==> config.mk <==
export PLATFORM = asap7
export DESIGN_NAME = uart_rx_cmd_ctrl
export DESIGN_NICKNAME = d
export VERILOG_FILES = /design/src/rtl/uart_rx_cmd_ctrl.sv
export SDC_FILE = /design/constraint.sdc
export NUM_CORES = 1
export LEC_CHECK = 0
export BUFFER_PORTS_ARGS = -buffer_cell BUFx2_ASAP7_75t_R
export CAP_MARGIN = 20
export CORE_AREA = 1 1 10.1 10.3
export CORNER = WC
export DETAILED_ROUTE_END_ITERATION = 10
export DIE_AREA = 0 0 11.1 11.3
export GPL_TIMING_DRIVEN = 1
export PLACE_DENSITY = 0.58
export RECOVER_POWER = 50
export SLEW_MARGIN = 40
export SYNTH_ARGS = -nofsm -noshare
export SYNTH_HDL_FRONTEND = slang
export SYNTH_SLANG_ARGS = --single-unit
export TNS_END_PERCENT = 5
==> constraint.sdc <==
# times in ps, capacitances in fF
create_clock -name clk -period 500 [get_ports clk]
set_input_delay 0 -clock clk [delete_from_list [all_inputs] [get_ports clk]]
set_output_delay 0 -clock clk [all_outputs]
set_load 2 [all_outputs]
==> src/rtl/uart_rx_cmd_ctrl.sv <==
// UART receive-side command sequencer: decodes write/read commands into register-file strobes and read-back bytes.
// Optional inter-byte timeout enabled by defining RX_CMD_TIMEOUT_EN.
module uart_rx_cmd_ctrl #(
    parameter int          ADDR_WIDTH     = 4,
    parameter logic [7:0]  WR_OPCODE      = 8'hAA,
    parameter logic [7:0]  RD_OPCODE      = 8'hBB,
    parameter int          TIMEOUT_CYCLES = 1024
) (
    input  logic                  clk,
    input  logic                  rst_n,
    input  logic [7:0]            RX_P_DATA,
    input  logic                  RX_D_VLD,
    input  logic                  RX_PAR_Err,
    input  logic                  RX_STP_Err,
    output logic                  RF_WrEn,
    output logic                  RF_RdEn,
    output logic [ADDR_WIDTH-1:0] RF_Address,
    output logic [7:0]            RF_WrData,
    input  logic [7:0]            RF_RdData,
    input  logic                  RF_RdData_VLD,
    output logic [7:0]            TX_P_DATA,
    output logic                  TX_D_VLD,
    input  logic                  TX_Busy,
    output logic [7:0]            ERR_CNT,
    output logic                  Busy
);
    // state   | meaning
    // IDLE    | waiting for an opcode byte
    // WR_ADDR | write command, waiting for address byte
    // WR_DATA | write command, waiting for data byte
    // RD_ADDR | read command, waiting for address byte
    // RD_WAIT | read strobe issued, waiting for register-file data
    // TX_SEND | holding read-back byte until the transmitter is free
    typedef enum logic [2:0] {IDLE, WR_ADDR, WR_DATA, RD_ADDR, RD_WAIT, TX_SEND} state_t;

    state_t                  state, state_nxt;
    logic                    frame_err, accepted, err_event;
    logic                    wr_en_nxt, rd_en_nxt, tx_vld_nxt;
    logic [ADDR_WIDTH-1:0]   addr_nxt;
    logic [7:0]              wr_data_nxt, tx_data_nxt;

    assign frame_err = RX_PAR_Err | RX_STP_Err;
    assign accepted  = RX_D_VLD & ~frame_err;

`ifdef RX_CMD_TIMEOUT_EN
    localparam int TMR_W = (TIMEOUT_CYCLES > 1) ? $clog2(TIMEOUT_CYCLES) : 1;
    logic [TMR_W-1:0] timer;
    logic             timed, timeout_hit;

    assign timed       = (state == WR_ADDR) || (state == WR_DATA) || (state == RD_ADDR) || (state == RD_WAIT);
    assign timeout_hit = timed && (timer == TMR_W'(TIMEOUT_CYCLES - 1));
`endif

    always_comb begin
        state_nxt   = state;
        addr_nxt    = RF_Address;
        wr_data_nxt = RF_WrData;
        tx_data_nxt = TX_P_DATA;
        wr_en_nxt   = 1'b0;
        rd_en_nxt   = 1'b0;
        tx_vld_nxt  = 1'b0;
        err_event   = frame_err;
        case (state)
            IDLE: begin
                if (accepted && RX_P_DATA == WR_OPCODE)      state_nxt = WR_ADDR;
                else if (accepted && RX_P_DATA == RD_OPCODE) state_nxt = RD_ADDR;
            end
            WR_ADDR: begin
                if (frame_err) state_nxt = IDLE;
                else if (accepted) begin
                    addr_nxt  = RX_P_DATA[ADDR_WIDTH-1:0];
                    state_nxt = WR_DATA;
                end
            end
            WR_DATA: begin
                if (frame_err) state_nxt = IDLE;
                else if (accepted) begin
                    wr_data_nxt = RX_P_DATA;
                    wr_en_nxt   = 1'b1;
                    state_nxt   = IDLE;
                end
            end
            RD_ADDR: begin
                if (frame_err) state_nxt = IDLE;
                else if (accepted) begin
                    addr_nxt  = RX_P_DATA[ADDR_WIDTH-1:0];
                    rd_en_nxt = 1'b1;
                    state_nxt = RD_WAIT;
                end
            end
            RD_WAIT: begin
                if (accepted) err_event = 1'b1;
                if (RF_RdData_VLD) begin
                    tx_data_nxt = RF_RdData;
                    state_nxt   = TX_SEND;
                end
            end
            TX_SEND: begin
                if (accepted) err_event = 1'b1;
                if (!TX_Busy) begin
                    tx_vld_nxt = 1'b1;
                    state_nxt  = IDLE;
                end
            end
            default: state_nxt = IDLE;
        endcase
`ifdef RX_CMD_TIMEOUT_EN
        // A byte or a read response arriving on the terminal cycle wins over the timeout.
        if (timeout_hit && !accepted && state_nxt == state) begin
            state_nxt = IDLE;
            err_event = 1'b1;
        end
`endif
    end

    always_ff @(posedge clk or negedge rst_n) begin
        if (!rst_n) begin
            state      <= IDLE;
            RF_WrEn    <= 1'b0;
            RF_RdEn    <= 1'b0;
            RF_Address <= '0;
            RF_WrData  <= 8'h00;
            TX_P_DATA  <= 8'h00;
            TX_D_VLD   <= 1'b0;
            ERR_CNT    <= 8'h00;
            Busy       <= 1'b0;
        end else begin
            state      <= state_nxt;
            RF_WrEn    <= wr_en_nxt;
            RF_RdEn    <= rd_en_nxt;
            RF_Address <= addr_nxt;
            RF_WrData  <= wr_data_nxt;
            TX_P_DATA  <= tx_data_nxt;
            TX_D_VLD   <= tx_vld_nxt;
            if (err_event && ERR_CNT != 8'hFF) ERR_CNT <= ERR_CNT + 8'd1;
            Busy       <= (state_nxt != IDLE);
        end
    end

`ifdef RX_CMD_TIMEOUT_EN
    always_ff @(posedge clk or negedge rst_n) begin
        if (!rst_n)                              timer <= '0;
        else if (state_nxt != state || accepted) timer <= '0;
        else if (timed)                          timer <= timer + TMR_W'(1);
    end
`endif
endmodule

# After elaboration in Yosys (flattened, before gate mapping)
# Cells that the tools add are included.
[totals]
reg_bits = 35
inputBits = 23
[op_classes]
muxes = 19
n_eq_ne = 8
n_bitwise = 3
n_reduce_logical = 10
n_addsub = 1
[op_table]
columns = ["op", "count"]
rows = [
  ["$mux W3", 10],
  ["$pmux W3 S6", 1],
  ["$eq A8 B8 Y1 const B", 2],
  ["$add A8 B1 Y8 const B", 1],
  ["$mux W1", 8],
  ["$ne A8 B8 Y1 const B", 1],
  ["$eq A3 B2 Y1 const B", 2],
  ["$eq A3 B3 Y1 const B", 2],
  ["$reduce_and A3 Y1", 2],
  ["$reduce_or A2 Y1", 2],
  ["$eq A3 B1 Y1 const B", 1],
  ["$logic_and A1 B1 Y1", 3],
  ["$logic_not A3 Y1", 1],
  ["$reduce_bool A3 Y1", 1],
  ["$reduce_and A2 Y1", 1],
  ["$and A1 B1 Y1", 1],
  ["$not A1 Y1", 1],
  ["$or A1 B1 Y1", 1],
]

# Logic depth before layout (Yosys ltp)
# Gate-level depths: netlist of run 1.
[logic_depth]
ltp_word = 8
mapped_depth = 7
ltp_nobuf = 5

# Least setup slack after synthesis of run 1
# Ideal clock, no wire load.
[synth_path]
kind = "flip-flop to flip-flop"
from = "reg ERR_CNT[0]"
to = "reg ERR_CNT[6]"
synth_period_minus_slack_ps = 369.4
setup_ps = 12.3
stages_incl_launch_ff = 6
path_buffers = 0
arrival_time_ps = 357.2
setup_slack_ps = 130.6
t_required_ps = 487.7
path_cell_list = "DFFASRHQNx1 > OR3x1 > OR2x2 > OR2x2 > OR4x1 > OA21x2"
[synth_via]
elab_chain_len = 2
elab_cells_between_ends = 3
[synth_rtl]
columns = ["item", "line", "rtl"]
rows = [
  ["start, declared", "24", "output logic [7:0] ERR_CNT,"],
  ["start signal, assigned", "135", "if (err_event && ERR_CNT != 8'hFF) ERR_CNT <= ERR_CNT + 8'd1;"],
  ["branches (longest 2 deep; another with $add A8 B1 Y8)", "-", ""],
]
# Parallel ways; which one is timed is not known.
# A chain may end at the register's enable or synchronous reset.

# Worst setup path after layout of run 1
[layout_path]
from = "reg state[2]"
to = "reg TX_P_DATA[5]"
[layout_via]
elab_chain_len = 2
[layout_rtl]
columns = ["item", "line", "rtl"]
rows = [
  ["start, declared", "36", "state_t state, state_nxt;"],
  ["start signal, assigned", "128", "state <= state_nxt;"],
  ["$eq A3 B3 Y1", "63", "case (state)"],
  ["$reduce_and A2 Y1 (no source line)", "-", ""],
  ["end signal, assigned", "133", "TX_P_DATA <= tx_data_nxt;"],
  ["end, declared", "21", "output logic [7:0] TX_P_DATA,"],
]
# No other way between the ends.

==> results of run 1 <==
## worst max-delay path: stages (launching register included)
cell and delay, ps:
DFFASRHQNx1 123, INVx1 41, AND2x2 43, AND3x1 44, BUFx2 72, NOR2x1 33, AO21x1 37, BUFx2 29
## synthesized netlist by cell type (2+ instances only)
master        n
AND3x1        4
OR3x1         6
DFFASRHQNx1  35
AND5x1        3
XNOR2x2       2
OAI21x1       2
AO21x1       16
INVx1        40
OR2x2         4
BUFx3         2
AND2x2        9
OR4x1         2
OA21x2       10
NAND2x1       7
NOR2x1       15
BUFx4f        2
## routing by layer
layer	share of wire (%)	wire length, um
M2	40	197
M3	44	219
M4	9.5	47
M5	6.3	31
M6	0	0
M7	0	0
## final cells by class
| class | instances | area, sq um | share of cell area (%) |
|---|---|---|---|
| inverter | 41 | 1.82 | 5.11 |
| clock buffer | 7 | 0.744 | 2.09 |
| tie | 35 | 1.53 | 4.29 |
| multi-input combinational | 88 | 8.66 | 24.3 |
| sequential | 35 | 13.3 | 37.2 |
| tap | 68 | 1.98 | 5.56 |
| timing repair buffer | 105 | 7.65 | 21.5 |
## registers in the layout, summed over array words and instances, names as in the netlist
signal and count:
TX_P_DATA 8, ERR_CNT 8, RF_Address 4, RF_RdEn 1
Busy 1, TX_D_VLD 1, RF_WrData 8, RF_WrEn 1
state 3
## report_power, final
part	switching, mW	total, mW	internal (mW)
clock network	0.0204	0.0402	0.0198
logic	0.0509	0.113	0.0622
registers	0.0174	0.103	0.0858
## worst paths after layout
check / startpoint / endpoint / slack [ps] / cells past startpoint
worst max register to register: state[2] / TX_P_DATA[5] / 76 / 7
worst min-delay path: TX_Busy / TX_D_VLD / 5 / 5
min in group asynchronous: rst_n / RF_WrData[7] / 28 / 4
worst min register to register: ERR_CNT[7] / ERR_CNT[7] / 87 / 1
max in group asynchronous: rst_n / ERR_CNT[4] / 413 / 4
worst max-delay path: state[2] / TX_P_DATA[5] / 76 / 7
## stage by stage
stage / utilization, % / instances
finish: 42.8 / 379
global route: 42.8 / 379
CTS: 42.6 / 376
detailed placement: 37.6 / 322
global placement: 37.6 / 322
floorplan: - / 204
## kinds of logic after synthesis
kind of cell | count (synthesis) | share of synthesized area, %
simple gates | 51 | 18.9
flops | 35 | 54.7
buf+inv | 46 | 9.49
other cells | 1 | 0.180
xor+xnor | 2 | 1.32
compound gates | 35 | 15.4
==> out/metrics.csv, run 1 <==
stage;metric;value;unit
clock_network;clock latency at the later pin of the worst-skew pair;76;ps
floorplanning;DIE AREA;125;sq um
clock_network;Setup Buffers After CTS;0;
worst_setup_path;Setup CP Type;flip-flop to flip-flop;
synthesis;sequential fraction of the synthesis area;54.7;%
synthesis;syn_area_per_cell;0.143;sq um
route;via density per instance;5.04;
layout;commonest cells after routing, fill and taps aside;BUFx2, INVx1, DFFASRHQNx1, TIEHIx1, AO21x1;
placed_design;Placer Congestion;0.537;
worst_setup_path;worst path required time;575;ps
floorplanning;Initial Util;29.1;%
synthesis;Yosys reg bits;35;
placed_design;input/output buffers;54;
sta;worst-margin pin slew;234;ps
clock_network;Reg clk slew, reported paths;48;ps
route;1st-iter DRT viols;72;
power;P_leak;342;nW
worst_setup_path;crit path DAT;499;ps
route;DRT Pass-1 Iters;2;
power;Power, Total;257;uW
clock_network;Clock Path Buffers;2;
global_route;M2 Use GR;10.8;%
placed_design;Post-DP Area;31.3;sq um
sta;maximum clock rate;2.36;GHz
worst_setup_path;crit path launch type;flip-flop;
route;Routed WL;496;um
global_route;total grt overflow;0;
synthesis;instance count of the mapped netlist;170;
sta;crit share post-route;84.7;%
route;routed len/inst;1.31;um
clock_network;post_cts resized;0;
synthesis;Synth Flop Type;DFFASRHQNx1;
global_route;gr usage total;5.04;%
floorplanning;Die Height;11.3;um
synthesis;synth top area cells;DFFASRHQNx1, INVx1, AO21x1, NOR2x1, OA21x2;
synthesis;synth unique cells;27;
sta;max-slew violations;0;
sta;RSZ-0062 raised after global routing;no;
global_route;most crowded layer after global routing;M2;
sta;endpoints failing hold;0;
synthesis;synth warn;1;
clock_network;CTS sink cnt;35;
synthesis;FFs w/ async S/R, synth;100;%
clock_network;H-tree levels;2;
floorplanning;width of the die;11.1;um
route;Post-DRT Antenna Nets;0;
sta;Clock Skews;7.18;ps
layout;P&R area growth vs syn;46.9;%
layout;most common cell after layout, fill and taps aside;BUFx2;
clock_network;Inserted Clock Buffers;5;
global_route;GRT M3 Usage;9.01;%
synthesis;Yosys top cell area share;54.7;%
sta;Worst Setup Slack, final;76.3;ps
worst_setup_path;crit-path max FO;16;
layout;share of cells above drive strength 1;45.7;%
synthesis;Yosys top cell by area;DFFASRHQNx1;
global_route;vias in the first global route;1872;
route;# DRC;0;
sta;fin crit period;424;ps
synthesis;Synth Cell Area;24.3;sq um
sta;Fin Hold WS;5.24;ps
floorplanning;core area;83.3;sq um
clock_network;# hold bufs at CTS;47;
route;vias;1910;
sta;Max-slew headroom;26.7;%
outcome;status;finished clean;
worst_setup_path;CP endpoint kind;flip-flop;
floorplanning;num ports;55;
layout;cell area after layout;35.7;sq um
floorplanning;row count;34;
global_route;largest net degree at the start of global routing;36;
sta;Setup Viol. Count Final;0;
sta;Fin Setup TNS;0;ps
placed_design;HPWL Detailed;356;um
flow_run;max_cap viols;0;
clock_network;CTS root buf;BUFx2;
worst_hold_path;Hold Path Class;input pin to flip-flop;
power;peak supply drop;1.33;mV
clock_network;CTS tree;built;
layout;# fillers;451;
layout;fin nets;334;
power;power density cells;7200;nW/um^2
placed_design;pre-CTS WS;105;ps
layout;n_diodes;0;
global_route;first-pass GRT wire length;815;um
global_route;M4 usage in global routing;2.62;%
Power figures use the tool's default switching activity.
==> inputs of run 2 (changes only) <==
- ABC_AREA: default -> 1
- CORE_AREA: 1 1 10.1 10.3 -> 1 1 10.7 10.9
- DIE_AREA: 0 0 11.1 11.3 -> 0 0 11.7 11.9
- clock period: 500 -> 343 ps (I/O delays scaled with it)
==> run 2 against run 1 <==
  * Clock power up 46%
  * Critical path depth unchanged
  * Sequential power increased by 9%
  * Highest routed layer unchanged
  * Combinational power is 17% higher
  * Fmax grew 26%
  * Final area grew 14%
==> out/metrics.csv, run 2 <==
stage;metric;value;unit;change
floorplanning;num ports;55;;unchanged
sta;Setup Viol. Count Final;0;;unchanged
synthesis;Commonest cells post-synth;INVx1, DFFASRHQNx1, AO21x1, NOR2x1, AND3x1;;was INVx1, DFFASRHQNx1, AO21x1, NOR2x1, OA21x2
sta;Clock Skews;7.27;ps;was 7.18 ps
sta;Fin Hold WS;5.11;ps;was 5.24 ps
clock_network;CTS sink cnt;35;;unchanged
synthesis;Yosys top cell by area;DFFASRHQNx1;;unchanged
placed_design;input/output buffers;54;;unchanged
route;DRT Pass-1 Iters;2;;unchanged
sta;maximum clock rate;2.98;GHz;was 2.36 GHz
route;routed len/inst;1.25;um;was 1.31 um
worst_setup_path;crit path max-delay cell type;DFFASRHQNx1;;unchanged
worst_setup_path;crit path launch type;flip-flop;;unchanged
synthesis;sequential fraction of the synthesis area;48.8;%;was 54.7%
layout;biggest regs;ERR_CNT: 8 flops, RF_WrData: 8 flops, TX_P_DATA: 8 flops;;unchanged
worst_setup_path;crit-path cells;INVx3, BUFx2, NOR2x2, INVx1, OAI21x1, NOR3x1, NAND2x1;;was INVx1, AND2x2, AND3x1, BUFx2, NOR2x1, AO21x1, BUFx2
floorplanning;row count;36;;was 34
placed_design;Placer Congestion;0.518;;was 0.537
power;peak supply drop;2.32;mV;was 1.33 mV
floorplanning;core area;94.0;sq um;was 83.3 sq um
power;power density cells;7460;nW/um^2;was 7200 nW/um^2
global_route;gr usage total;4.79;%;was 5.04%
clock_network;clock latency at the later pin of the worst-skew pair;77;ps;was 76 ps
global_route;largest net degree at the start of global routing;36;;unchanged
synthesis;synth top area cells;DFFASRHQNx1, AO21x1, INVx1, NOR2x1, AND3x1;;was DFFASRHQNx1, INVx1, AO21x1, NOR2x1, OA21x2
outcome;status;finished clean;;unchanged
floorplanning;DIE AREA;139;sq um;was 125 sq um
clock_network;Reg clk slew, reported paths;49;ps;was 48 ps
placed_design;Post-DP Area;35.9;sq um;was 31.3 sq um
synthesis;FFs w/ async S/R, synth;100;%;unchanged
power;P_leak;434;nW;was 342 nW
layout;most common cell after layout, fill and taps aside;BUFx2;;unchanged
sta;Max-slew headroom;25.9;%;was 26.7%
sta;fin crit period;336;ps;was 424 ps
route;via density per instance;4.93;;was 5.04
clock_network;Clock Path Buffers;2;;unchanged
route;1st-iter DRT viols;26;;was 72
worst_setup_path;CP endpoint kind;flip-flop;;unchanged
layout;n_diodes;0;;unchanged
synthesis;syn_area_per_cell;0.142;sq um;was 0.143 sq um
route;vias;2107;;was 1910
sta;crit share post-route;97.8;%;was 84.7%
route;Post-DRT Antenna Nets;0;;unchanged
worst_setup_path;Setup CP Type;flip-flop to flip-flop;;unchanged
layout;register area;13.3;sq um;unchanged
synthesis;most common cell in the netlist;INVx1;;unchanged
worst_hold_path;Hold Path Class;input pin to flip-flop;;unchanged
flow_run;max_cap viols;0;;unchanged
synthesis;Yosys reg bits;35;;unchanged
sta;endpoints failing hold;0;;unchanged
sta;max-slew violations;0;;unchanged
route;Routed WL;533;um;was 496 um
synthesis;Yosys top cell area share;48.8;%;was 54.7%
floorplanning;width of the die;11.7;um;was 11.1 um
synthesis;synth unique cells;25;;was 27
layout;multi-input logic area;11.6;sq um;was 8.66 sq um
synthesis;instance count of the mapped netlist;191;;was 170
worst_setup_path;crit path DAT;391;ps;was 499 ps
route;# DRC;0;;unchanged
worst_setup_path;Worst Path Buf+Inv;3;;unchanged
worst_setup_path;crit-path max FO;5;;was 16
sta;RSZ-0062 raised after global routing;yes;;was no
clock_network;Inserted Clock Buffers;5;;unchanged
layout;cell area after layout;40.6;sq um;was 35.7 sq um
worst_setup_path;CP max stage delay;106;ps;was 123 ps
layout;# fillers;513;;was 451
sta;worst-margin pin slew;237;ps;was 234 ps
layout;commonest cells after routing, fill and taps aside;BUFx2, INVx1, DFFASRHQNx1, TIEHIx1, AO21x1;;unchanged
layout;fin nets;378;;was 334
placed_design;HPWL Detailed;395;um;was 356 um
global_route;first-pass GRT wire length;862;um;was 815 um
layout;share of cells above drive strength 1;45.4;%;was 45.7%
floorplanning;Die Height;11.9;um;was 11.3 um
synthesis;Synth Cell Area;27.2;sq um;was 24.3 sq um
worst_setup_path;Crit path max-delay family;flip-flops;;was buffers and inverters
synthesis;Synth Flop Type;DFFASRHQNx1;;unchanged
global_route;total grt overflow;0;;unchanged
floorplanning;Initial Util;28.9;%;was 29.1%
layout;P&R area growth vs syn;49.4;%;was 46.9%
global_route;vias in the first global route;2075;;was 1872
clock_network;CTS root buf;BUFx2;;unchanged
clock_network;CTS tree;built;;unchanged
worst_setup_path;worst path required time;398;ps;was 575 ps
synthesis;synth warn;1;;unchanged
power;Power, Total;303;uW;was 257 uW
clock_network;H-tree levels;2;;unchanged
-- run 2: repair_timing --
item / 4_1_cts / 5_1_grt
setup buffers: 0 / 5
hold buffers: 42 / 4
endpoints found under the setup margin: 9 / 14
hold endpoints to repair: 60 / 38
gates resized for setup: 2 / 1
pin swaps: 0 / 2
-- run 2: kinds of logic after synthesis --
logic type / share of synthesized area, %
AO/OA/AOI/OAI: 12.8
XOR/XNOR: 3.00
buffers and inverters: 8.74
flip-flops: 48.8
other: 0.161
AND/OR/NAND/NOR: 26.5
-- run 2: worst paths after layout --
check	startpoint	end	slack [ps]	depth (start not counted)
worst max-delay path	state[2]	Busy	7	7
worst min-delay path	RX_P_DATA[0]	RF_WrData[0]	5	4
worst max register to register	state[2]	Busy	7	7
worst min register to register	TX_P_DATA[4]	TX_P_DATA[4]	101	2
min in group asynchronous	rst_n	RF_WrData[6]	33	4
max in group asynchronous	rst_n	TX_P_DATA[3]	255	4
-- run 2: final cells by class --
| class | instances | area share, % |
|---|---|---|
| Inverter | 44 | 5.03 |
| Tap cell | 72 | 5.17 |
| Tie cell | 35 | 3.77 |
| Multi-Input combinational cell | 109 | 28.7 |
| Clock buffer | 7 | 1.83 |
| Sequential cell | 35 | 32.7 |
| Timing Repair Buffer | 125 | 22.9 |
-- run 2: through the flow --
stage / util [%] / setup WS, ps / std cells / setup TNS, ps
final: 43.2 / 7.48 / 427 / 0
after global routing: 43.2 / -5.87 / 427 / -31.3
after CTS: 42.4 / 2.40 / 418 / 0
after detailed placement: 38.2 / 1.65 / 369 / 0
after global placement: 38.2 / 6.19 / 369 / 0
after floorplan: - / -11.1 / 225 / -37.6
-- run 2: worst register-to-register path: stages, from the launching register on --
cell	delay, ps
DFFASRHQNx1	106
INVx3	20
BUFx2	39
NOR2x2	32
INVx1	30
OAI21x1	33
NOR3x1	32
NAND2x1	22
-- run 2: metal layers --
| layer | track usage, % | routed length [um] | up-vias | part of all wire, % |
|---|---|---|---|---|
| M4 | 1.68 | 47 | 36 | 8.8 |
| M1 | - | - | 871 | - |
| M2 | 9.94 | 193 | 1102 | 36 |
| M3 | 9.86 | 260 | 98 | 49 |
| M5 | 1.92 | 32 | 0 | 6.0 |
| M7 | 0 | 0 | - | 0 |
| M6 | 0 | 0 | 0 | 0 |
-- run 2: where the power goes --
part	internal, mW	switching, mW
registers	0.0974	0.0150
logic	0.0684	0.0631
clock network	0.0289	0.0299
==> inputs of run 3 (changes only) <==
- CTS_BUF_LIST: default -> BUFx8_ASAP7_75t_R
- GPL_TIMING_DRIVEN: 1 -> 0
==> run 3 against run 2 <==
  * Core utilization down 2.2 points
  * Sequential share of layout area is 1.7 points higher
  * Combinational power fell by 7%
  * Flip-flop and latch count unchanged
  * Hold slack lost 2.0 ps
  * Total power grew 0.41%
  * Fmax decreased by 1.5%
  * Die area did not move
  * First-iteration DRC count shrank 27%
  * Largest power group unchanged
  * Highest routed layer unchanged
==> out/metrics.csv, run 3 (synthesis gave the netlist of run 2 again) <==
stage;metric;value;unit;change
power;P_leak;410;nW;was 434 nW
layout;n_diodes;0;;unchanged
floorplanning;Die Height;11.9;um;unchanged
worst_setup_path;crit path DAT;378;ps;was 391 ps
sta;RSZ-0062 raised after global routing;yes;;unchanged
floorplanning;DIE AREA;139;sq um;unchanged
clock_network;H-tree levels;2;;unchanged
clock_network;Reg clk slew, reported paths;20;ps;was 49 ps
global_route;vias in the first global route;1897;;was 2075
floorplanning;num ports;55;;unchanged
layout;P&R area growth vs syn;41.9;%;was 49.4%
route;vias;1983;;was 2107
layout;commonest cells after routing, fill and taps aside;BUFx2, INVx1, DFFASRHQNx1, TIEHIx1, AO21x1;;unchanged
sta;Max-slew headroom;27.5;%;was 25.9%
layout;biggest regs;ERR_CNT: 8 flops, RF_WrData: 8 flops, TX_P_DATA: 8 flops;;unchanged
sta;Fin Hold WS;3.14;ps;was 5.11 ps
worst_setup_path;R2R setup slack;2;ps;was 7 ps
worst_hold_path;Hold Path Class;input pin to flip-flop;;unchanged
global_route;gr usage total;4.58;%;was 4.79%
clock_network;CTS tree;built;;unchanged
sta;endpoints failing hold;0;;unchanged
flow_run;max_cap viols;0;;unchanged
layout;most common cell after layout, fill and taps aside;BUFx2;;unchanged
route;Routed WL;499;um;was 533 um
worst_setup_path;crit-path cells;INVx3, NAND2x2, OAI21x1, OAI21x1, BUFx3, OAI21x1;;was INVx3, BUFx2, NOR2x2, INVx1, OAI21x1, NOR3x1, NAND2x1
floorplanning;row count;36;;unchanged
placed_design;HPWL Detailed;383;um;was 395 um
sta;maximum clock rate;2.94;GHz;was 2.98 GHz
route;# DRC;0;;unchanged
placed_design;Placer Congestion;0.520;;was 0.518
sta;max-slew violations;0;;unchanged
floorplanning;core area;94.0;sq um;unchanged
sta;Clock Skews;2.69;ps;was 7.27 ps
layout;fin nets;347;;was 378
worst_setup_path;Setup CP Type;flip-flop to flip-flop;;unchanged
worst_setup_path;crit path max-delay cell type;DFFASRHQNx1;;unchanged
clock_network;CTS root buf;BUFx8;;was BUFx2
global_route;largest net degree at the start of global routing;36;;unchanged
worst_setup_path;crit path launch type;flip-flop;;unchanged
layout;share of cells above drive strength 1;39.0;%;was 45.4%
worst_setup_path;worst path required time;380;ps;was 398 ps
power;power density cells;7890;nW/um^2;was 7460 nW/um^2
placed_design;Inst Count DP;350;;was 369
clock_network;clock latency at the later pin of the worst-skew pair;66;ps;was 77 ps
route;Post-DRT Antenna Nets;0;;unchanged
outcome;status;finished clean;;unchanged
layout;Layout Cells excl Fill;395;;was 427
sta;Worst Setup Slack, final;2.37;ps;was 7.48 ps
floorplanning;Initial Util;28.9;%;unchanged
global_route;first-pass GRT wire length;815;um;was 862 um
worst_setup_path;crit-path max FO;6;;was 5
floorplanning;width of the die;11.7;um;unchanged
route;DRT Pass-1 Iters;3;;was 2
route;routed len/inst;1.26;um;was 1.25 um
clock_network;CTS sink cnt;35;;unchanged
power;peak supply drop;1.85;mV;was 2.32 mV
placed_design;pre-CTS WS;-34.8;ps;was 1.65 ps
worst_setup_path;most frequent CP cell;OAI21x1;;
worst_setup_path;Crit path max-delay family;compound AO/OA/AOI/OAI gates;;was flip-flops
placed_design;input/output buffers;53;;was 54
sta;Fin Setup TNS;0;ps;unchanged
sta;fin crit period;341;ps;was 336 ps
clock_network;Clock Path Buffers;2;;unchanged
route;via density per instance;5.02;;was 4.93
sta;crit share post-route;99.3;%;was 97.8%
global_route;total grt overflow;0;;unchanged
layout;Core Util, Final;41.1;%;was 43.2%
worst_setup_path;CP endpoint kind;flip-flop;;unchanged
route;1st-iter DRT viols;19;;was 26
sta;Setup Viol. Count Final;0;;unchanged
sta;worst-margin pin slew;232;ps;was 237 ps
worst_setup_path;Worst Path Buf+Inv;2;;was 3
worst_setup_path;CP max stage delay;104;ps;was 106 ps
clock_network;Inserted Clock Buffers;5;;unchanged
## run 3: cell types whose count changed in the layout (fill, tap and decap cells not counted), sizes merged
| cell | delta |
|---|---|
| INV | +1 |
| BUF | -33 |
## run 3: worst reg2reg max path: cells and delay by family, from the launching register on
family          cells  stage delay, ps
simple gates        1              24
flops               1             104
compound gates      3             106
buf+inv             2              78
## run 3: repair_timing
action	4_1_cts	5_1_grt
setup buffers	6	5
pin swaps	7	1
hold buffers	28	0
gates resized for setup	1	1
hold endpoints to repair	57	0
endpoints found under the setup margin	23	8
## run 3: layout make-up
class / count / area [sq um]
buffer: 2 / 0.335
sequential: 35 / 13.3
tap: 72 / 2.10
timing repair buffer: 92 / 6.79
clock inverter: 1 / 0.0437
inverter: 44 / 2.04
tie: 35 / 1.53
fill: 499 / 55.4
clock buffer: 5 / 0.875
multi-input combinational: 109 / 11.6
## run 3: stage by stage
| stage | area [sq um] | power [mW] |
|---|---|---|
| global placement | 34.6 | 0.226 |
| global route | 38.6 | 0.318 |
| floorplan | 28.7 | 0.195 |
| finish | 38.6 | 0.304 |
| detailed placement | 34.7 | 0.227 |
| CTS | 38.2 | 0.305 |
## run 3: worst paths after layout
path                                   start            to  cells past startpoint
worst max-delay path                state[2]    ERR_CNT[1]                      6
worst min-delay path            RX_P_DATA[1]  RF_WrData[1]                      3
worst max register to register      state[2]    ERR_CNT[1]                      6
worst min register to register  TX_P_DATA[7]  TX_P_DATA[7]                      2
max in group asynchronous              rst_n    ERR_CNT[4]                      3
min in group asynchronous              rst_n  RF_WrData[3]                      3
## run 3: report_power, final
part,switching [mW],internal [mW],leakage [nW],total [mW]
registers,0.0152,0.0982,76.3,0.114
logic,0.0607,0.0616,317,0.123
clock network,0.0290,0.0391,16.9,0.0682
## run 3: metal layers
metal	wire length (um)	global-route usage [%]	vias to the layer above
M1	-	-	808
M2	186	9.62	1043
M3	231	9.14	97
M4	44	1.62	35
M5	36	2.13	0
M6	0	0	0
M7	0	0	-
